Note: the PDK is modified. The flow below ran on IHP SG13G2 with a modified .lib file, in which the cells' delays, pin capacitances and power were randomly rescaled. The results are therefore not those of the original IHP SG13G2. The other PDK files (.lef, .gds, wire RC) are unchanged.

`src/rtl/light_board_ctrl_if.sv`:
```
// Mode/board-select link between the timer (master) and one board sequencer (slave).
// ped_req exists only when LB_PED_EXTEND_EN is defined.
interface light_board_ctrl_if;
    logic       enable;
    logic [1:0] mode;
`ifdef LB_PED_EXTEND_EN
    logic       ped_req;
`endif
    logic [1:0] mode_out;
    logic       busy;
    logic       done;
    logic [2:0] state_dbg;

    // Request: enable/mode are level inputs sampled every edge; there is no
    // ready -- busy high means a request is in flight, done pulses once when it ends.
`ifdef LB_PED_EXTEND_EN
    modport master (output enable, mode, ped_req, input mode_out, busy, done, state_dbg);
    modport slave  (input enable, mode, ped_req, output mode_out, busy, done, state_dbg);
`else
    modport master (output enable, mode, input mode_out, busy, done, state_dbg);
    modport slave  (input enable, mode, output mode_out, busy, done, state_dbg);
`endif
endinterface

```
`src/rtl/light_board_ctrl.sv`:
```
// Per-board light sequencer: normal GREEN->YELLOW cycle, flashing yellow, all-red hold.
// Optional pedestrian green extension enabled by defining LB_PED_EXTEND_EN.
module light_board_ctrl #(
    parameter int GREEN_CYC  = 8,
    parameter int YELLOW_CYC = 3,
    parameter int FLASH_CYC  = 2,
    parameter int CNT_W      = 8
) (
    input  logic              clk,
    input  logic              rst_n,
    light_board_ctrl_if.slave bus
);
    typedef enum logic [2:0] {
        S_IDLE   = 3'd0,
        S_GREEN  = 3'd1,
        S_YELLOW = 3'd2,
        S_FLASH  = 3'd3,
        S_HOLD   = 3'd4
    } state_t;

    localparam logic [1:0] L_RED    = 2'd0;
    localparam logic [1:0] L_GREEN  = 2'd1;
    localparam logic [1:0] L_YELLOW = 2'd2;
    localparam logic [1:0] L_OFF    = 2'd3;

    localparam logic [CNT_W-1:0] GREEN_LD  = CNT_W'(GREEN_CYC - 1);
    localparam logic [CNT_W-1:0] YELLOW_LD = CNT_W'(YELLOW_CYC - 1);
    localparam logic [CNT_W-1:0] FLASH_LD  = CNT_W'(FLASH_CYC - 1);

    state_t           state_q, state_d;
    logic [CNT_W-1:0] cnt_q, cnt_d;
    logic [1:0]       lamp_q, lamp_d;
    logic             busy_q, busy_d;
    logic             done_q, done_d;
    logic             ext_q, ext_d;
    logic             ped;

`ifdef LB_PED_EXTEND_EN
    assign ped = bus.ped_req;
`else
    assign ped = 1'b0;
`endif

    always_ff @(posedge clk or negedge rst_n) begin
        if (!rst_n) begin
            state_q <= S_IDLE;
            cnt_q   <= '0;
            lamp_q  <= L_RED;
            busy_q  <= 1'b0;
            done_q  <= 1'b0;
            ext_q   <= 1'b0;
        end else begin
            state_q <= state_d;
            cnt_q   <= cnt_d;
            lamp_q  <= lamp_d;
            busy_q  <= busy_d;
            done_q  <= done_d;
            ext_q   <= ext_d;
        end
    end

    always_comb begin
        state_d = state_q;
        cnt_d   = cnt_q;
        lamp_d  = lamp_q;
        busy_d  = busy_q;
        done_d  = 1'b0;
        ext_d   = ext_q;
        unique case (state_q)
            S_IDLE: begin
                ext_d = 1'b0;
                // done_q high means the previous request just ended; skip one edge.
                if (bus.enable && !done_q) begin
                    unique case (bus.mode)
                        2'd0: begin
                            state_d = S_GREEN;
                            cnt_d   = GREEN_LD;
                            lamp_d  = L_GREEN;
                            busy_d  = 1'b1;
                        end
                        2'd1: begin
                            state_d = S_FLASH;
                            cnt_d   = FLASH_LD;
                            lamp_d  = L_YELLOW;
                            busy_d  = 1'b1;
                        end
                        2'd2: begin
                            state_d = S_HOLD;
                            lamp_d  = L_RED;
                            busy_d  = 1'b1;
                        end
                        default: done_d = 1'b1;
                    endcase
                end
            end
            S_GREEN: begin
                if (cnt_q == '0) begin
                    state_d = S_YELLOW;
                    cnt_d   = YELLOW_LD;
                    lamp_d  = L_YELLOW;
                end else if (ped && !ext_q) begin
                    cnt_d = GREEN_LD;
                    ext_d = 1'b1;
                end else begin
                    cnt_d = cnt_q - CNT_W'(1);
                end
            end
            S_YELLOW: begin
                if (cnt_q == '0) begin
                    state_d = S_IDLE;
                    lamp_d  = L_RED;
                    busy_d  = 1'b0;
                    done_d  = 1'b1;
                    ext_d   = 1'b0;
                end else begin
                    cnt_d = cnt_q - CNT_W'(1);
                end
            end
            S_FLASH: begin
                if (!bus.enable) begin
                    state_d = S_IDLE;
                    lamp_d  = L_RED;
                    busy_d  = 1'b0;
                    done_d  = 1'b1;
                end else if (cnt_q == '0) begin
                    cnt_d  = FLASH_LD;
                    lamp_d = (lamp_q == L_YELLOW) ? L_OFF : L_YELLOW;
                end else begin
                    cnt_d = cnt_q - CNT_W'(1);
                end
            end
            S_HOLD: begin
                if (!bus.enable) begin
                    state_d = S_IDLE;
                    lamp_d  = L_RED;
                    busy_d  = 1'b0;
                    done_d  = 1'b1;
                end
            end
            default: begin
                state_d = S_IDLE;
                lamp_d  = L_RED;
                busy_d  = 1'b0;
            end
        endcase
    end

    assign bus.mode_out  = lamp_q;
    assign bus.busy      = busy_q;
    assign bus.done      = done_q;
    assign bus.state_dbg = state_q;
endmodule

```
`src/flat_wrapper.sv`:
```
// flat-port wrapper written by rule: the top's interface ports become plain ports
module light_board_ctrl_flat 
#(
    parameter int GREEN_CYC  = 8,
    parameter int YELLOW_CYC = 3,
    parameter int FLASH_CYC  = 2,
    parameter int CNT_W      = 8
)
  (clk, rst_n, bus_enable, bus_mode, bus_mode_out, bus_busy, bus_done, bus_state_dbg);
  light_board_ctrl_if bus_i ();
  input  logic clk;
  input  logic rst_n;
  input wire logic [$bits(bus_i.enable)-1:0] bus_enable;
  input wire logic [$bits(bus_i.mode)-1:0] bus_mode;
  output wire logic [$bits(bus_i.mode_out)-1:0] bus_mode_out;
  output wire logic [$bits(bus_i.busy)-1:0] bus_busy;
  output wire logic [$bits(bus_i.done)-1:0] bus_done;
  output wire logic [$bits(bus_i.state_dbg)-1:0] bus_state_dbg;
  assign bus_i.enable = bus_enable;
  assign bus_i.mode = bus_mode;
  assign bus_mode_out = bus_i.mode_out;
  assign bus_busy = bus_i.busy;
  assign bus_done = bus_i.done;
  assign bus_state_dbg = bus_i.state_dbg;
  light_board_ctrl #(.GREEN_CYC(GREEN_CYC), .YELLOW_CYC(YELLOW_CYC), .FLASH_CYC(FLASH_CYC), .CNT_W(CNT_W)) u_core (.clk(clk), .rst_n(rst_n), .bus(bus_i));
endmodule
```
`config.mk`:
```
export PLATFORM = ihp-sg13g2
export DESIGN_NAME = light_board_ctrl_flat
export DESIGN_NICKNAME = d
export VERILOG_FILES = /design/src/rtl/light_board_ctrl_if.sv /design/src/rtl/light_board_ctrl.sv /design/src/flat_wrapper.sv
export SDC_FILE = /design/constraint.sdc
export NUM_CORES = 1
export LEC_CHECK = 0
export BUFFER_PORTS_ARGS = -buffer_cell sg13g2_buf_4
export CAP_MARGIN = 5
export CORE_AREA = 20 20 83 86
export DETAILED_ROUTE_END_ITERATION = 10
export DIE_AREA = 0 0 103 106
export LIB_FILES = /design/modified/sg13g2_stdcell_typ_1p20V_25C.lib
export PLACE_DENSITY = 0.7
export SYNTH_ARGS = -nofsm -noshare
export SYNTH_HDL_FRONTEND = slang
export SYNTH_SLANG_ARGS = --single-unit
```
`constraint.sdc`:
```
create_clock -name clk -period 2.2 [get_ports clk]
set_clock_uncertainty 0.15 [all_clocks]
set_input_delay 0.22 -clock clk [delete_from_list [all_inputs] [get_ports clk]]
set_output_delay 0.22 -clock clk [all_outputs]
set_load 0.005 [all_outputs]
```
`ihp-sg13g2_excerpts/config.mk`:
```
# Excerpt of ihp-sg13g2/config.mk
# The design's config.mk overrides what is set with ?=.
export DONT_USE_CELLS += \
sg13g2_lgcp_1 \
sg13g2_sighold \
sg13g2_slgcp_1 \
sg13g2_dfrbp_2
export CORE_MARGIN ?= 17.5
export PLACE_DENSITY ?= 0.65
export MIN_ROUTING_LAYER    ?= Metal2
export MAX_ROUTING_LAYER    ?= Metal5
```
`ihp-sg13g2_excerpts/tech.lef`:
```
# Excerpt of ihp-sg13g2/lef/sg13g2_tech.lef
LAYER Metal1
  TYPE ROUTING ;
  DIRECTION HORIZONTAL ;
  PITCH 0.42 ;
  WIDTH 0.16 ;
END Metal1
LAYER Metal2
  TYPE ROUTING ;
  DIRECTION VERTICAL ;
  PITCH 0.48 ;
  WIDTH 0.20 ;
END Metal2
LAYER Metal3
  TYPE ROUTING ;
  DIRECTION HORIZONTAL ;
  PITCH 0.42 ;
  WIDTH 0.20 ;
END Metal3
LAYER Metal4
  TYPE ROUTING ;
  DIRECTION VERTICAL ;
  PITCH 0.48 ;
  WIDTH 0.20 ;
END Metal4
LAYER Metal5
  TYPE ROUTING ;
  DIRECTION HORIZONTAL ;
  PITCH 0.42 ;
  WIDTH 0.20 ;
END Metal5
# Excerpt of ihp-sg13g2/lef/sg13g2_stdcell.lef
SITE CoreSite
  CLASS CORE ;
  SIZE 0.48 BY 3.78 ;
END CoreSite
```
`ihp-sg13g2_excerpts/setRC.tcl`:
```
# Excerpt of ihp-sg13g2/setRC.tcl
# Resistance in kohm and capacitance in pF, per um of wire. Final timing uses extracted values instead.
set_layer_rc -layer Metal2 -resistance 2.53519E-03 -capacitance 1.69121E-04
set_layer_rc -layer Metal3 -resistance 1.54329E-03 -capacitance 1.82832E-04
set_layer_rc -layer Metal4 -resistance 6.31424E-04 -capacitance 1.66454E-04
set_layer_rc -layer Metal5 -resistance 6.84051E-04 -capacitance 8.57431E-05
set_wire_rc -signal -resistance 2.07259E-03 -capacitance 1.73072E-04
set_wire_rc -clock -resistance 2.48603E-03 -capacitance 1.44812E-04
```
`ihp-sg13g2_excerpts/modified/cells.lib`:
```
/* Modified .lib (not the original IHP SG13G2 values) */
/* An excerpt, not the whole library; the values are the modified ones that the flow read. Cells:
   for some kinds of gate, the type with the most total area after synthesis of the first run. Some
   cells of the worst setup path after synthesis of the first run are included. Some of that path's
   arcs have their delay table, with only the index points near the path's slews and loads. Where
   several tables fit an arc's edges, the slowest sets its delay; tables that set no delay on this
   path are left out. The other tables are samples, cut to their first index points. Everything else
   is left out. */
/* /design/modified/sg13g2_stdcell_typ_1p20V_25C.lib (modified) */
library (sg13g2_stdcell_typ_1p20V_25C) {
  delay_model : table_lookup;
  capacitive_load_unit (1,pf);
  leakage_power_unit : "1pW";
  time_unit : "1ns";
  voltage_unit : "1V";
  nom_voltage : 1.2;
  power_lut_template (POWER_7x7ds1) {
    variable_1 : input_transition_time;
    variable_2 : total_output_net_capacitance;
  }
  lu_table_template (TIMING_DELAY_7x7ds1) {
    variable_1 : input_net_transition;
    variable_2 : total_output_net_capacitance;
  }
  power_lut_template (passive_POWER_7x1ds1) {
    variable_1 : input_transition_time;
  }
  cell (sg13g2_a21oi_1) {
    area : 9.072;
    cell_leakage_power : 64.1071;
    pin (Y) {
      direction : "output";
      function : "!((A1*A2)+B1)";
      internal_power () {
        related_pin : "B1";
        rise_power (POWER_7x7ds1) {
          index_1 ("0.0186, 0.0966, 0.174");
          index_2 ("0.001, 0.0234, 0.039");
          values ( \
            "0.00149925, 0.00179838, 0.00177079", \
            "0.00145951, 0.00163201, 0.00166412", \
            "0.00156246, 0.00158083, 0.00162061" \
          );
        }
      }
    }
    pin (A1) {
      direction : "input";
      capacitance : 0.00259197;
    }
    pin (A2) {
      direction : "input";
      capacitance : 0.00262256;
    }
    pin (B1) {
      direction : "input";
      capacitance : 0.00247533;
    }
  }
  cell (sg13g2_a22oi_1) {
    area : 10.8486;
    pin (Y) {
      direction : "output";
      function : "!((A1*A2)+(B1*B2))";
      timing () {
        related_pin : "A1";
        timing_sense : negative_unate;
        timing_type : combinational;
        when : "(A2 * B1)";
        cell_rise (TIMING_DELAY_7x7ds1) {
          index_1 ("0.0966, 0.174, 0.3294");
          index_2 ("0.001, 0.0234, 0.039");
          values ( \
            "0.125503, 0.33485, 0.473413", \
            "0.150935, 0.377266, 0.517068", \
            "0.182942, 0.451742, 0.600485" \
          );
        }
      }
      timing () {
        related_pin : "B1";
        timing_sense : negative_unate;
        timing_type : combinational;
        when : "(A1 * !A2)";
        cell_fall (TIMING_DELAY_7x7ds1) {
          index_1 ("0.0186, 0.0966, 0.174");
          index_2 ("0.001, 0.0234");
          values ( \
            "0.0601129, 0.20276", \
            "0.0995631, 0.259756", \
            "0.123547, 0.308075" \
          );
        }
      }
    }
    pin (A1) {
      direction : "input";
      capacitance : 0.0026691;
    }
    pin (A2) {
      direction : "input";
      capacitance : 0.00266229;
    }
    pin (B1) {
      direction : "input";
      capacitance : 0.00261257;
    }
    pin (B2) {
      direction : "input";
      capacitance : 0.00259324;
    }
  }
  cell (sg13g2_and2_1) {
    area : 9.072;
    cell_leakage_power : 94.9509;
    pin (X) {
      direction : "output";
      function : "(A*B)";
      timing () {
        related_pin : "A";
        timing_sense : positive_unate;
        timing_type : combinational;
        cell_rise (TIMING_DELAY_7x7ds1) {
          index_1 ("0.0186, 0.0966, 0.174");
          index_2 ("0.001, 0.0234, 0.039");
          values ( \
            "0.0828719, 0.168853, 0.223481", \
            "0.123109, 0.210306, 0.26484", \
            "0.149514, 0.237744, 0.29256" \
          );
        }
      }
    }
    pin (A) {
      direction : "input";
      capacitance : 0.00190692;
    }
    pin (B) {
      direction : "input";
      capacitance : 0.00190209;
    }
  }
  cell (sg13g2_buf_1) {
    area : 7.2576;
    cell_leakage_power : 75.0156;
    pin (X) {
      direction : "output";
      function : "A";
      timing () {
        related_pin : "A";
        timing_sense : positive_unate;
        timing_type : combinational;
        cell_fall (TIMING_DELAY_7x7ds1) {
          index_1 ("0.0186, 0.0966");
          index_2 ("0.001, 0.0234, 0.039");
          values ( \
            "0.0442666, 0.0906284, 0.11993", \
            "0.0718043, 0.119394, 0.148751" \
          );
        }
      }
    }
    pin (A) {
      direction : "input";
      capacitance : 0.00233129;
    }
  }
  cell (sg13g2_dfrbpq_1) {
    area : 48.9888;
    cell_leakage_power : 255.258;
    pin (Q) {
      direction : "output";
      function : "IQ";
      timing () {
        related_pin : "CLK";
        timing_sense : non_unate;
        timing_type : rising_edge;
        cell_fall (TIMING_DELAY_7x7ds1) {
          index_1 ("0.0186, 0.0966, 0.174");
          index_2 ("0.001, 0.0234");
          values ( \
            "0.175885, 0.238395", \
            "0.218759, 0.281412", \
            "0.247582, 0.310202" \
          );
        }
      }
    }
    pin (CLK) {
      direction : "input";
      capacitance : 0.00268659;
      internal_power () {
        rise_power (passive_POWER_7x1ds1) {
          index_1 ("0.0186, 0.0966");
          values ( \
            "0.00695948, 0.00671611" \
          );
        }
      }
    }
    pin (D) {
      direction : "input";
      capacitance : 0.00137703;
    }
    pin (RESET_B) {
      direction : "input";
      capacitance : 0.00493406;
    }
    ff (IQ,IQN) {
      clear : "RESET_B'";
      clocked_on : "CLK";
      next_state : "D";
    }
  }
  cell (sg13g2_inv_1) {
    area : 5.4432;
    cell_leakage_power : 61.1131;
    pin (Y) {
      direction : "output";
      function : "!(A)";
      timing () {
        related_pin : "A";
        timing_sense : negative_unate;
        timing_type : combinational;
        cell_rise (TIMING_DELAY_7x7ds1) {
          index_1 ("0.0186, 0.0966");
          index_2 ("0.001, 0.0234");
          values ( \
            "0.0215929, 0.0891417", \
            "0.0418251, 0.133748" \
          );
        }
      }
    }
    pin (A) {
      direction : "input";
      capacitance : 0.00206456;
    }
  }
  cell (sg13g2_mux2_1) {
    area : 18.144;
    cell_leakage_power : 142.877;
    pin (X) {
      direction : "output";
      function : "(!S*A0)+(S*A1)";
      timing () {
        related_pin : "S";
        timing_sense : negative_unate;
        timing_type : combinational;
        when : "(A0 * !A1)";
        cell_fall (TIMING_DELAY_7x7ds1) {
          index_1 ("0.0966, 0.174, 0.3294");
          index_2 ("0.001, 0.0234");
          values ( \
            "0.242509, 0.335576", \
            "0.272505, 0.365406", \
            "0.315533, 0.408566" \
          );
        }
      }
    }
    pin (A0) {
      direction : "input";
      capacitance : 0.00225225;
    }
    pin (A1) {
      direction : "input";
      capacitance : 0.00233653;
    }
    pin (S) {
      direction : "input";
      capacitance : 0.00409075;
    }
  }
  cell (sg13g2_nand2_1) {
    area : 7.2576;
    cell_leakage_power : 70.6837;
    pin (Y) {
      direction : "output";
      function : "!(A*B)";
      timing () {
        related_pin : "A";
        timing_sense : negative_unate;
        timing_type : combinational;
        cell_rise (TIMING_DELAY_7x7ds1) {
          index_1 ("0.0186, 0.0966, 0.174");
          index_2 ("0.001, 0.0234");
          values ( \
            "0.0218093, 0.0833859", \
            "0.0419574, 0.124332", \
            "0.0520121, 0.156776" \
          );
        }
      }
    }
    pin (A) {
      direction : "input";
      capacitance : 0.0023376;
    }
    pin (B) {
      direction : "input";
      capacitance : 0.00241228;
    }
  }
  cell (sg13g2_nor2_1) {
    area : 7.2576;
    cell_leakage_power : 45.6079;
    pin (Y) {
      direction : "output";
      function : "!(A+B)";
      timing () {
        related_pin : "A";
        timing_sense : negative_unate;
        timing_type : combinational;
        cell_rise (TIMING_DELAY_7x7ds1) {
          index_1 ("0.0186, 0.0966");
          index_2 ("0.001, 0.0234");
          values ( \
            "0.0432063, 0.178105", \
            "0.0675789, 0.210161" \
          );
        }
      }
    }
    pin (A) {
      direction : "input";
      capacitance : 0.00246295;
    }
    pin (B) {
      direction : "input";
      capacitance : 0.00236444;
    }
  }
  cell (sg13g2_o21ai_1) {
    area : 9.072;
    cell_leakage_power : 108.91;
    pin (Y) {
      direction : "output";
      function : "!((A1+A2)*B1)";
      timing () {
        related_pin : "A1";
        timing_sense : negative_unate;
        timing_type : combinational;
        cell_rise (TIMING_DELAY_7x7ds1) {
          index_1 ("0.0186, 0.0966");
          index_2 ("0.001, 0.0234, 0.039");
          values ( \
            "0.0594889, 0.199028, 0.294576", \
            "0.08486, 0.227868, 0.323668" \
          );
        }
      }
      internal_power () {
        related_pin : "B1";
        rise_power (POWER_7x7ds1) {
          index_1 ("0.0186, 0.0966, 0.174");
          index_2 ("0.001, 0.0234, 0.039");
          values ( \
            "0.00165709, 0.00215961, 0.00215215", \
            "0.00150703, 0.00192866, 0.00196679", \
            "0.00165211, 0.00178712, 0.00192054" \
          );
        }
      }
    }
    pin (A1) {
      direction : "input";
      capacitance : 0.00306811;
    }
    pin (A2) {
      direction : "input";
      capacitance : 0.00303995;
    }
    pin (B1) {
      direction : "input";
      capacitance : 0.00292076;
    }
  }
  cell (sg13g2_or2_1) {
    area : 9.072;
    cell_leakage_power : 55.1496;
    pin (X) {
      direction : "output";
      function : "(A+B)";
      timing () {
        related_pin : "A";
        timing_sense : positive_unate;
        timing_type : combinational;
        cell_fall (TIMING_DELAY_7x7ds1) {
          index_1 ("0.0186, 0.0966");
          index_2 ("0.001, 0.0234");
          values ( \
            "0.0964374, 0.163671", \
            "0.126972, 0.19506" \
          );
        }
      }
    }
    pin (A) {
      direction : "input";
      capacitance : 0.00229594;
    }
    pin (B) {
      direction : "input";
      capacitance : 0.00213632;
    }
  }
  cell (sg13g2_xor2_1) {
    area : 14.5152;
    cell_leakage_power : 83.1677;
    pin (X) {
      direction : "output";
      function : "(A^B)";
      timing () {
        related_pin : "A";
        timing_sense : non_unate;
        timing_type : combinational;
        cell_rise (TIMING_DELAY_7x7ds1) {
          index_1 ("0.0186, 0.0966, 0.174");
          index_2 ("0.001, 0.0234, 0.039");
          values ( \
            "0.0587262, 0.190667, 0.281033", \
            "0.0873396, 0.223767, 0.314427", \
            "0.10485, 0.25163, 0.343049" \
          );
        }
      }
    }
    pin (A) {
      direction : "input";
      capacitance : 0.00494093;
    }
    pin (B) {
      direction : "input";
      capacitance : 0.00441662;
    }
  }
}
```
(results with the modified .lib)
The excerpt's cells in the synthesized netlist of the first run --
Cells by type:
- dfrbpq_1 | number 15, area of all instances 734.8 um^2
- o21ai_1 | number 15, area of all instances 136.1 um^2
- a21oi_1 | number 11, area of all instances 99.8 um^2
- nor2_1 | number 11, area of all instances 79.8 um^2
- nand2_1 | number 10, area of all instances 72.6 um^2
- mux2_1 | number 3, area of all instances 54.4 um^2
- inv_1 | number 9, area of all instances 49.0 um^2
- buf_1 | number 6, area of all instances 43.5 um^2
- and2_1 | number 4, area of all instances 36.3 um^2
- a22oi_1 | number 3, area of all instances 32.5 um^2
- xor2_1 | number 2, area of all instances 29.0 um^2
- or2_1 | number 2, area of all instances 18.1 um^2
- types not in the excerpt (12) | number 34, area of all instances 373.8 um^2
- total | number 125, area of all instances 1759.9 um^2

Worst setup path after synthesis of the first run, arc by arc --
No wires, ideal clock.
Start of the path: kind reg2reg, launch clock arrival 0.0000 ns
Arcs:
- dfrbpq_1 | arc CLK->Q, edges rise->fall, slew at the input 0.0000 ns, load 0.0141 pF, arc delay 0.2023 ns, arrival at the output 0.2023 ns
- or2_1 | arc A->X, edges fall->fall, slew at the input 0.0594 ns, load 0.0023 pF, arc delay 0.1164 ns, arrival at the output 0.3186 ns
- buf_1 | arc A->X, edges fall->fall, slew at the input 0.0277 ns, load 0.0143 pF, arc delay 0.0752 ns, arrival at the output 0.3938 ns
- a21oi_1 | arc B1->Y, edges fall->rise, slew at the input 0.0449 ns, load 0.0027 pF, arc delay 0.0979 ns, arrival at the output 0.4917 ns
- a22oi_1 | arc B1->Y, edges rise->fall, slew at the input 0.0828 ns, load 0.0050 pF, arc delay 0.1209 ns, arrival at the output 0.6126 ns
- a22oi_1 | arc A1->Y, edges fall->rise, slew at the input 0.0983 ns, load 0.0083 pF, arc delay 0.1940 ns, arrival at the output 0.8066 ns
- mux2_1 | arc S->X, edges rise->fall, slew at the input 0.1685 ns, load 0.0014 pF, arc delay 0.2720 ns, arrival at the output 1.0786 ns
End of the path: arrival 1.0786 ns, required time 1.9058 ns, setup slack 0.8272 ns

(results with the modified .lib)
==> results of run 1 <==
[cells in the final DEF (no fill, tap or decap)]
cell      Yosys  layout
nor4_1        2       2
nand4_1       2       2
nor2_1       11      11
nor3_1        4       4
o21ai_1      15      15
inv_1         9       9
mux2_1        3       3
buf_4         0      11
and2_1        4       4
a21o_1        1       1
nand3_1       4       4
nor4_2        1       1
nand3b_1      5       5
a221oi_1      3       3
buf_2         0       6
and3_1        1       1
a21oi_1      11      11
nand2b_1      8       8
nand2_1      10      10
or2_1         2       2
nor2b_2       1       1
dfrbpq_1     15      15
nor2b_1       2       2
xor2_1        2       2
buf_1         6       7
a22oi_1       3       3
[path summary, 6_finish.rpt]
kind / from / to / slack, ps / cells after the start
min reg2reg: u_core.bus.busy$_DFFE_PN0P_ / u_core.bus.busy$_DFFE_PN0P_ / 170 / 2
max in group asynchronous: rst_n / u_core.cnt_q[4]$_DFFE_PN0P_ / 1510 / 2
min in group clk: bus_enable / u_core.bus.state_dbg[2]$_DFFE_PN0P_ / 160 / 3
min: rst_n / u_core.bus.mode_out[0]$_DFFE_PN0P_ / 130 / 1
max: u_core.cnt_q[4]$_DFFE_PN0P_ / u_core.bus.mode_out[1]$_DFFE_PN0P_ / 580 / 5
max reg2reg: u_core.cnt_q[4]$_DFFE_PN0P_ / u_core.bus.mode_out[1]$_DFFE_PN0P_ / 580 / 5
[sequential cells by signal (all words and copies together) (netlist names)]
signal,count
u_core.bus.mode_out,2
u_core.cnt_q,8
u_core.bus.busy,1
u_core.bus.state_dbg,3
u_core.bus.done,1
[layer usage]
layer / up-vias / global-route usage [%]
Metal1: 484 / -
Metal2: 418 / 12.3
Metal3: 19 / 6.75
Metal4: 0 / 0.184
Metal5: - / 0
[critical path, delay by kind of cell, from the launching register on]
kind             cells  cell delay [ps]
AND/OR/NAND/NOR      3              700
flip-flops           1              220
multiplexers         1              250
AO/OA/AOI/OAI        1              170
[power groups by stage]
stage	logic (mW)	registers [mW]	clock network (mW)
final	0.413	0.358	0.109
after global routing	0.473	0.368	0.122
after CTS	0.416	0.359	0.113
after detailed placement	0.412	0.362	0
after global placement	0.409	0.359	0
after floorplan	0.285	0.344	0
[cell usage after synthesis, drive strengths merged]
cell / number / area [sq um]
inv: 9 / 49.0
a22oi: 3 / 32.5
xor2: 2 / 29.0
nand4: 2 / 21.8
nand3b: 5 / 63.5
nor4: 3 / 43.5
or2: 2 / 18.1
a221oi: 3 / 43.5
nand2: 10 / 72.6
and2: 4 / 36.3
and3: 1 / 12.7
nor2: 11 / 79.8
nor2b: 3 / 30.8
a21oi: 11 / 99.8
nand2b: 8 / 72.6
mux2: 3 / 54.4
buf: 6 / 43.5
o21ai: 15 / 136
nor3: 4 / 36.3
nand3: 4 / 36.3
a21o: 1 / 12.7
dfrbpq: 15 / 735
[stage by stage]
stage | total power, mW | setup WS, ps | area [sq um] | cells | hold slack (ps)
global route | 0.962 | 389 | 1980 | 143 | 115
CTS | 0.888 | 534 | 1980 | 143 | 122
detailed placement | 0.774 | 553 | 1930 | 137 | 162
global placement | 0.768 | 587 | 1930 | 137 | 159
finish | 0.880 | 576 | 1980 | 143 | 127
floorplan | 0.628 | 827 | 1760 | 125 | 139
[kinds of logic (layout without fill, tap and decap cells)]
family	Yosys count	count (layout)	share of synthesized area (%)
buffers and inverters	15	33	5.26
flip-flops	15	15	41.8
XOR/XNOR	2	2	1.65
AO/OA/AOI/OAI	33	33	18.4
AND/OR/NAND/NOR	57	57	29.8
multiplexers	3	3	3.09
[cell type report]
cell class	instances	share of cell area, %
clock buffers	6	2.75
inverters	9	2.47
multi-input cells	95	47.1
flip-flops and latches	15	37.1
repair buffers	18	10.6
==> flow_summary.toml, run 1 <==
[sta]
maxSlewHeadroom_pct = 83.0
worst_pin_slew_ps = 426
drv_fanout = 0
timing.fmax_mhz = 616
drv_slew = 0
tns_ps = 0
setup_viol = 0
rsz0062_at_grt = "no"
finalCritPeriodShare_pct = 73.8
hold_viol = 0
layout_min_cycle_time_ps = 1620

[logic_synthesis]
synth_warnings = 1
synth_fp_nets = 130
synthCells = 125
synth.distinct_cells = 24
seq_area_frac_synth_pct = 41.8
synth_area_sq_um = 1760
syn_avg_cell_area_sq_um = 14.1
synth_seq_cells = 15

[final_layout]
syn_to_final_growth_pct = 12.6
fin_nets = 149
fillers = 229
seq_area_sq_um = 735
final_util_pct = 52.5
multi_input_area_sq_um = 933
drive_above_1_share_pct = 13.3
insertedDiodeCount = 0

[cts]
post_cts_resized = 0
clkSinkCount = 15
htreeDepth = 2
worstSkewPairLatency_ps = 150
clk_root_buffer_cell = "buf_2"
clock_path_buffers = 2
cts_buffers = 5
path_clk_slew_ps = 50
cts_hold_buf = 0
cts_setup_buffers = 0
cts_tree = "built"

[setup_path]
cp-end-kind = "register"
cp.required_ps = 2060
crit_slowest_cell = "nor4_1"
critPathKind = "register to register"
crit_fanout = 5
crit_arrival_ps = 1480
max_stage_delay_ps = 390
path_cells = "nor4_1, nand2_1, nand3b_1, a22oi_1, mux2_1"
startpoint_type = "register"

[grt]
grt_max_degree = 9
antenna_found_initial = 0
grt-ovfl-total = 0
grt_use_total_pct = 4.59
grt_pass1_wl_um = 5440
grt_pass1_vias = 926

[detailed_routing]
wl_um = 3250
metal4_length_um = 111
drt-initial-drc-count = 104
wl_per_cell_um = 22.7
wl_metal2_um = 1740
drc_errors = 0
vias_per_cell = 6.44
ant_nets = 0
dr_total_vias = 921
route.metal3.wl_um = 1400
highest_layer = "Metal4"
dr.pass1.iters = 4

[flow_run]
maxCapViolations = 0

[power]
power_frac_seq_pct = 40.7
p_comb_share_pct = 46.9
p_per_area_nw_per_um2 = 444
p_sw_share_pct = 38.9
p_switching_mw = 0.343
clockPowerShare_pct = 12.4
leakagePower_nw = 83.0
irDropWorstVdd_v = 0.00447
p_int_mw = 0.537

[die]
core.rowCount = 16
die_w_um = 103
n_tap_cell = 0
die_y_um = 106
fp.coreArea_sq_um = 3770
initial_core_util_pct = 46.6
dieArea_sq_um = 10900
io_pins = 12

[placed_design]
gp_congestion = 0.495
post-dp-hpwl_um = 2430
port_buffers = 11

[worst_hold_path]
hold_class = "primary input to async pin"

[outcome]
outcome = "complete, no violations"
Power figures use the tool's default switching activity.
==> run 2, diff against run 1 <==
clock period = 1.6 ns   (was 2.2 ns; I/O delays follow)
(results with the modified .lib)
==> flow_summary.toml, run 2 (synthesized netlist as in run 1, its figures left out) <==
[sta]
hold_viol = 0
drv_fanout = 0
tns_ps = 0
timing.fmax_mhz = 678
setup_viol = 0
rsz0062_at_grt = "no"
maxSlewHeadroom_pct = 91.6
drv_slew = 0
finalCritPeriodShare_pct = 92.2
layout_min_cycle_time_ps = 1480
worst_pin_slew_ps = 210

[outcome]
outcome = "complete, no violations"

[placed_design]
gp_congestion = 0.495
post-dp-hpwl_um = 2670
port_buffers = 11

[detailed_routing]
route.metal3.wl_um = 1540
metal4_length_um = 57
highest_layer = "Metal4"
dr.pass1.iters = 4
dr_total_vias = 951
wl_per_cell_um = 22.8
drc_errors = 0
ant_nets = 0
wl_um = 3420
wl_metal2_um = 1820
drt-initial-drc-count = 91
vias_per_cell = 6.34

[setup_path]
crit_arrival_ps = 1340
crit_fanout = 7
cp.required_ps = 1470
startpoint_type = "register"
critPathKind = "register to register"
cp-end-kind = "register"

[cts]
cts_tree = "built"
cts_hold_buf = 0
htreeDepth = 2
clk_root_buffer_cell = "buf_2"
clock_path_buffers = 2
clkSinkCount = 15
worstSkewPairLatency_ps = 160
cts_setup_buffers = 0
post_cts_resized = 0
path_clk_slew_ps = 50
cts_buffers = 5

[die]
initial_core_util_pct = 46.6
die_y_um = 106
io_pins = 12
fp.coreArea_sq_um = 3770
core.rowCount = 16
dieArea_sq_um = 10900
n_tap_cell = 0
die_w_um = 103

[grt]
grt_pass1_wl_um = 5810
grt-ovfl-total = 0
grt_max_degree = 9
grt_use_total_pct = 4.86
antenna_found_initial = 0
grt_pass1_vias = 1005

[final_layout]
multi_input_area_sq_um = 933
syn_to_final_growth_pct = 15.5
final_util_pct = 53.8
fillers = 234
largest_reg_flops = 8
fin_nets = 156
layout_common_cells = "15 x o21ai_1, 15 x dfrbpq_1, 14 x buf_1"
largest_register = "u_core.cnt_q"
seq_area_sq_um = 735
insertedDiodeCount = 0
drive_above_1_share_pct = 12.7

[flow_run]
maxCapViolations = 0

[worst_hold_path]
hold_class = "primary input to async pin"

[power]
power_frac_seq_pct = 39.5
p_per_area_nw_per_um2 = 614
leakagePower_nw = 81.5
irDropWorstVdd_v = 0.00838
p_switching_mw = 0.498
p_int_mw = 0.751
fin_total_pwr_mw = 1.25
p_sw_share_pct = 39.9
p_comb_share_pct = 48.3
clockPowerShare_pct = 12.2
[run 2: cell count changes in the layout (fill, tap and decap cells not counted)]
cell   previous run  this run
buf_1             7        14
[run 2: final cells by class]
class | instances | area share, %
multi-input combinational | 95 | 45.9
inverter | 9 | 2.41
sequential | 15 | 36.2
timing repair buffer | 25 | 12.9
clock buffer | 6 | 2.68
[run 2: per-stage QoR]
| stage | cell area (sq um) | worst slack [ps] | hold WS [ps] | instances |
|---|---|---|---|---|
| 2_1_floorplan | 1760 | 227 | 121 | 125 |
| 3_3_place_gp | 1980 | 184 | 161 | 144 |
| 3_5_place_dp | 1980 | 149 | 164 | 144 |
| 4_1_cts | 2030 | 140 | 47.4 | 150 |
| 5_1_grt | 2030 | 21.3 | 38.1 | 150 |
| 6_report | 2030 | 125 | 48.8 | 150 |
[run 2: final timing paths]
path	start	endpoint	slack [ps]	cells past startpoint
worst min-delay path	rst_n	u_core.bus.state_dbg[1]$_DFFE_PN0P_	50	1
max in group asynchronous	rst_n	u_core.cnt_q[3]$_DFFE_PN0P_	900	3
min in group clk	bus_enable	u_core.bus.done$_DFF_PN0_	100	3
worst max-delay path	u_core.bus.state_dbg[1]$_DFFE_PN0P_	u_core.bus.mode_out[1]$_DFFE_PN0P_	120	5
worst min register to register	u_core.cnt_q[7]$_DFFE_PN0P_	u_core.cnt_q[7]$_DFFE_PN0P_	180	2
worst max register to register	u_core.bus.state_dbg[1]$_DFFE_PN0P_	u_core.bus.mode_out[1]$_DFFE_PN0P_	120	5
[run 2: metal layers]
layer,vias up,GRT usage (%)
Metal5,-,0
Metal3,21,7.54
Metal4,0,0
Metal1,494,-
Metal2,436,12.7
[run 2: power groups by stage]
stage                     combinational (mW)  clock [mW]  sequential (mW)
after floorplan                        0.391           0            0.473
after global placement                 0.586           0            0.493
after detailed placement               0.598           0            0.495
after CTS                              0.602       0.156            0.494
after global routing                   0.691       0.169            0.504
final                                  0.603       0.152            0.494
[run 2: critical path, stage by stage (launching register included)]
cell and delay, ps:
dfrbpq_1 250, or2_1 140, a21oi_1 120, a22oi_1 150
a22oi_1 240, mux2_1 290
==> run 3, diff against run 2 <==
BUFFER_PORTS_ARGS = not set   (was -buffer_cell sg13g2_buf_4)
DONT_BUFFER_PORTS = 1   (was not set)
GPL_TIMING_DRIVEN = 0   (was not set)
PLACE_DENSITY = 0.66   (was 0.7)
(results with the modified .lib)
==> flow_summary.toml, run 3 (synthesized netlist as in run 1, its figures left out) <==
[worst_hold_path]
hold_class = "primary input to register"
hold_depth = 2
holdPathEnd = "u_core.bus.done$_DFF_PN0_"
hold_start = "bus_enable"

[cts]
htreeDepth = 2
worstSkewPairLatency_ps = 150
clk_root_buffer_cell = "buf_2"
path_clk_slew_ps = 40
clkSinkCount = 15
clock_path_buffers = 2
cts_tree = "built"
cts_buffers = 5

[die]
initial_core_util_pct = 46.6
dieArea_sq_um = 10900
die_y_um = 106
io_pins = 12
n_tap_cell = 0
core.rowCount = 16
die_w_um = 103
fp.coreArea_sq_um = 3770

[grt]
grt_use_total_pct = 4.87
antenna_found_initial = 0
grt_max_degree = 16
grt-ovfl-total = 0
grt_pass1_wl_um = 5580
grt_pass1_vias = 889

[final_layout]
largest_reg_flops = 8
largest_register = "u_core.cnt_q"
drive_above_1_share_pct = 11.3
layout_common_cells = "15 x o21ai_1, 13 x buf_1, 13 x dfrbpq_1"
syn_to_final_growth_pct = 9.48
layout_commonest_cell = "o21ai_1"
fin_nets = 147
insertedDiodeCount = 0

[setup_path]
crit_arrival_ps = 1380
r2r_end = "u_core.bus.mode_out[0]$_DFFE_PN0P_"
cp-end-kind = "register"
critPathKind = "register to register"
path_buf_inv = 0
crit_slowest_cell = "dfrbpq_1"
path_cells = "nor2b_2, nand3b_1, a22oi_1, a22oi_1, mux2_1"
reg2reg_slack_ps = 90
r2r_cells = 5
cp.required_ps = 1470
critical-path-top-delay-family = "compound AO/OA/AOI/OAI gates"
crit_path_frequent_cell = "a22oi_1"
max_stage_delay_ps = 290
r2r-start = "u_core.bus.state_dbg[2]$_DFFE_PN0P_"
crit_fanout = 6
startpoint_type = "register"

[placed_design]
post-dp-hpwl_um = 2520
gp_congestion = 0.503
port_buffers = 0

[sta]
tns_ps = 0
setup_viol = 0
rsz0062_at_grt = "yes"
timing.fmax_mhz = 661
hold_ws_ps = 27.4
worst_pin_slew_ps = 241
layout_min_cycle_time_ps = 1510
drv_slew = 0
maxSlewHeadroom_pct = 90.4
hold_viol = 0
drv_fanout = 0
finalCritPeriodShare_pct = 94.6

[outcome]
outcome = "complete, no violations"

[detailed_routing]
dr.pass1.iters = 4
dr_total_vias = 928
metal4_length_um = 224
wl_metal2_um = 1830
route.metal3.wl_um = 1430
drt-initial-drc-count = 98
vias_per_cell = 6.58
wl_um = 3480
wl_per_cell_um = 24.7
ant_nets = 0
drc_errors = 0

[power]
p_per_area_nw_per_um2 = 620
irDropWorstVdd_v = 0.00377
leakagePower_nw = 85.1
fin_total_pwr_mw = 1.19

[flow_run]
maxCapViolations = 0
## run 3: cell types whose count changed in the layout (fill, tap and decap cells not counted), sizes merged
cell | previous run | this run
dlygate4sd3 | 0 | 1
buf | 31 | 21
## run 3: through the flow
step                      area, sq um  worst slack (ps)  cells  utilization (%)
after floorplan                  1760               227    125                -
after global placement           1760              36.1    125             46.6
after detailed placement         1800              18.0    130             47.6
after CTS                        1880              11.7    137             49.8
after global routing             1930             -1.02    141             51.1
final                            1930              86.8    141             51.1
## run 3: worst reg2reg max path, delay by kind of cell, from the launching register on
| family | cells | stage delay, ps |
|---|---|---|
| muxes | 1 | 240 |
| DFF | 1 | 290 |
| AOI/OAI and AO/OA | 2 | 450 |
| and+or+nand+nor | 2 | 230 |
## run 3: metal layers
layer,up-vias,global-route usage (%),part of all wire [%]
Metal5,-,0,0
Metal4,0,0.184,6.4
Metal3,44,6.88,41
Metal2,401,13.5,52
Metal1,483,-,-
## run 3: layout make-up
type	count	area, sq um
inverters	9	49.0
clock buffers	6	54.4
plain buffers	5	36.3
repair buffers	11	92.5
multi-input cells	95	956
flip-flops and latches	15	738
fillers	234	1850
## run 3: worst max-delay path by stage
stage | slack [ps] | endpoint | cells after the start | from
floorplan | 230 | u_core.bus.mode_out[1]$_DFFE_PN0P_ | 6 | u_core.bus.state_dbg[0]$_DFFE_PN0P_
global placement | 40 | u_core.bus.mode_out[0]$_DFFE_PN0P_ | 5 | u_core.cnt_q[4]$_DFFE_PN0P_
detailed placement | 20 | u_core.cnt_q[1]$_DFFE_PN0P_ | 7 | u_core.cnt_q[4]$_DFFE_PN0P_
CTS | 10 | u_core.bus.mode_out[0]$_DFFE_PN0P_ | 5 | u_core.bus.state_dbg[2]$_DFFE_PN0P_
global route | -1 | u_core.bus.mode_out[0]$_DFFE_PN0P_ | 5 | u_core.bus.state_dbg[0]$_DFFE_PN0P_
finish | 90 | u_core.bus.mode_out[0]$_DFFE_PN0P_ | 5 | u_core.bus.state_dbg[2]$_DFFE_PN0P_
## run 3: repair_timing
| item | CTS | global route |
|---|---|---|
| hold buffers | 1 | 0 |
| setup endpoints to repair | 3 | 3 |
| endpoints found under the hold margin | 15 | 0 |
| gates resized for setup | 1 | 7 |
| setup buffers | 0 | 3 |
| pin swaps | 0 | 6 |
## run 3: report_power, final
group | total (mW) | switching (mW) | internal [mW]
Combinational | 0.547 | 0.320 | 0.227
Clock | 0.150 | 0.0857 | 0.0641
Sequential | 0.497 | 0.0742 | 0.423
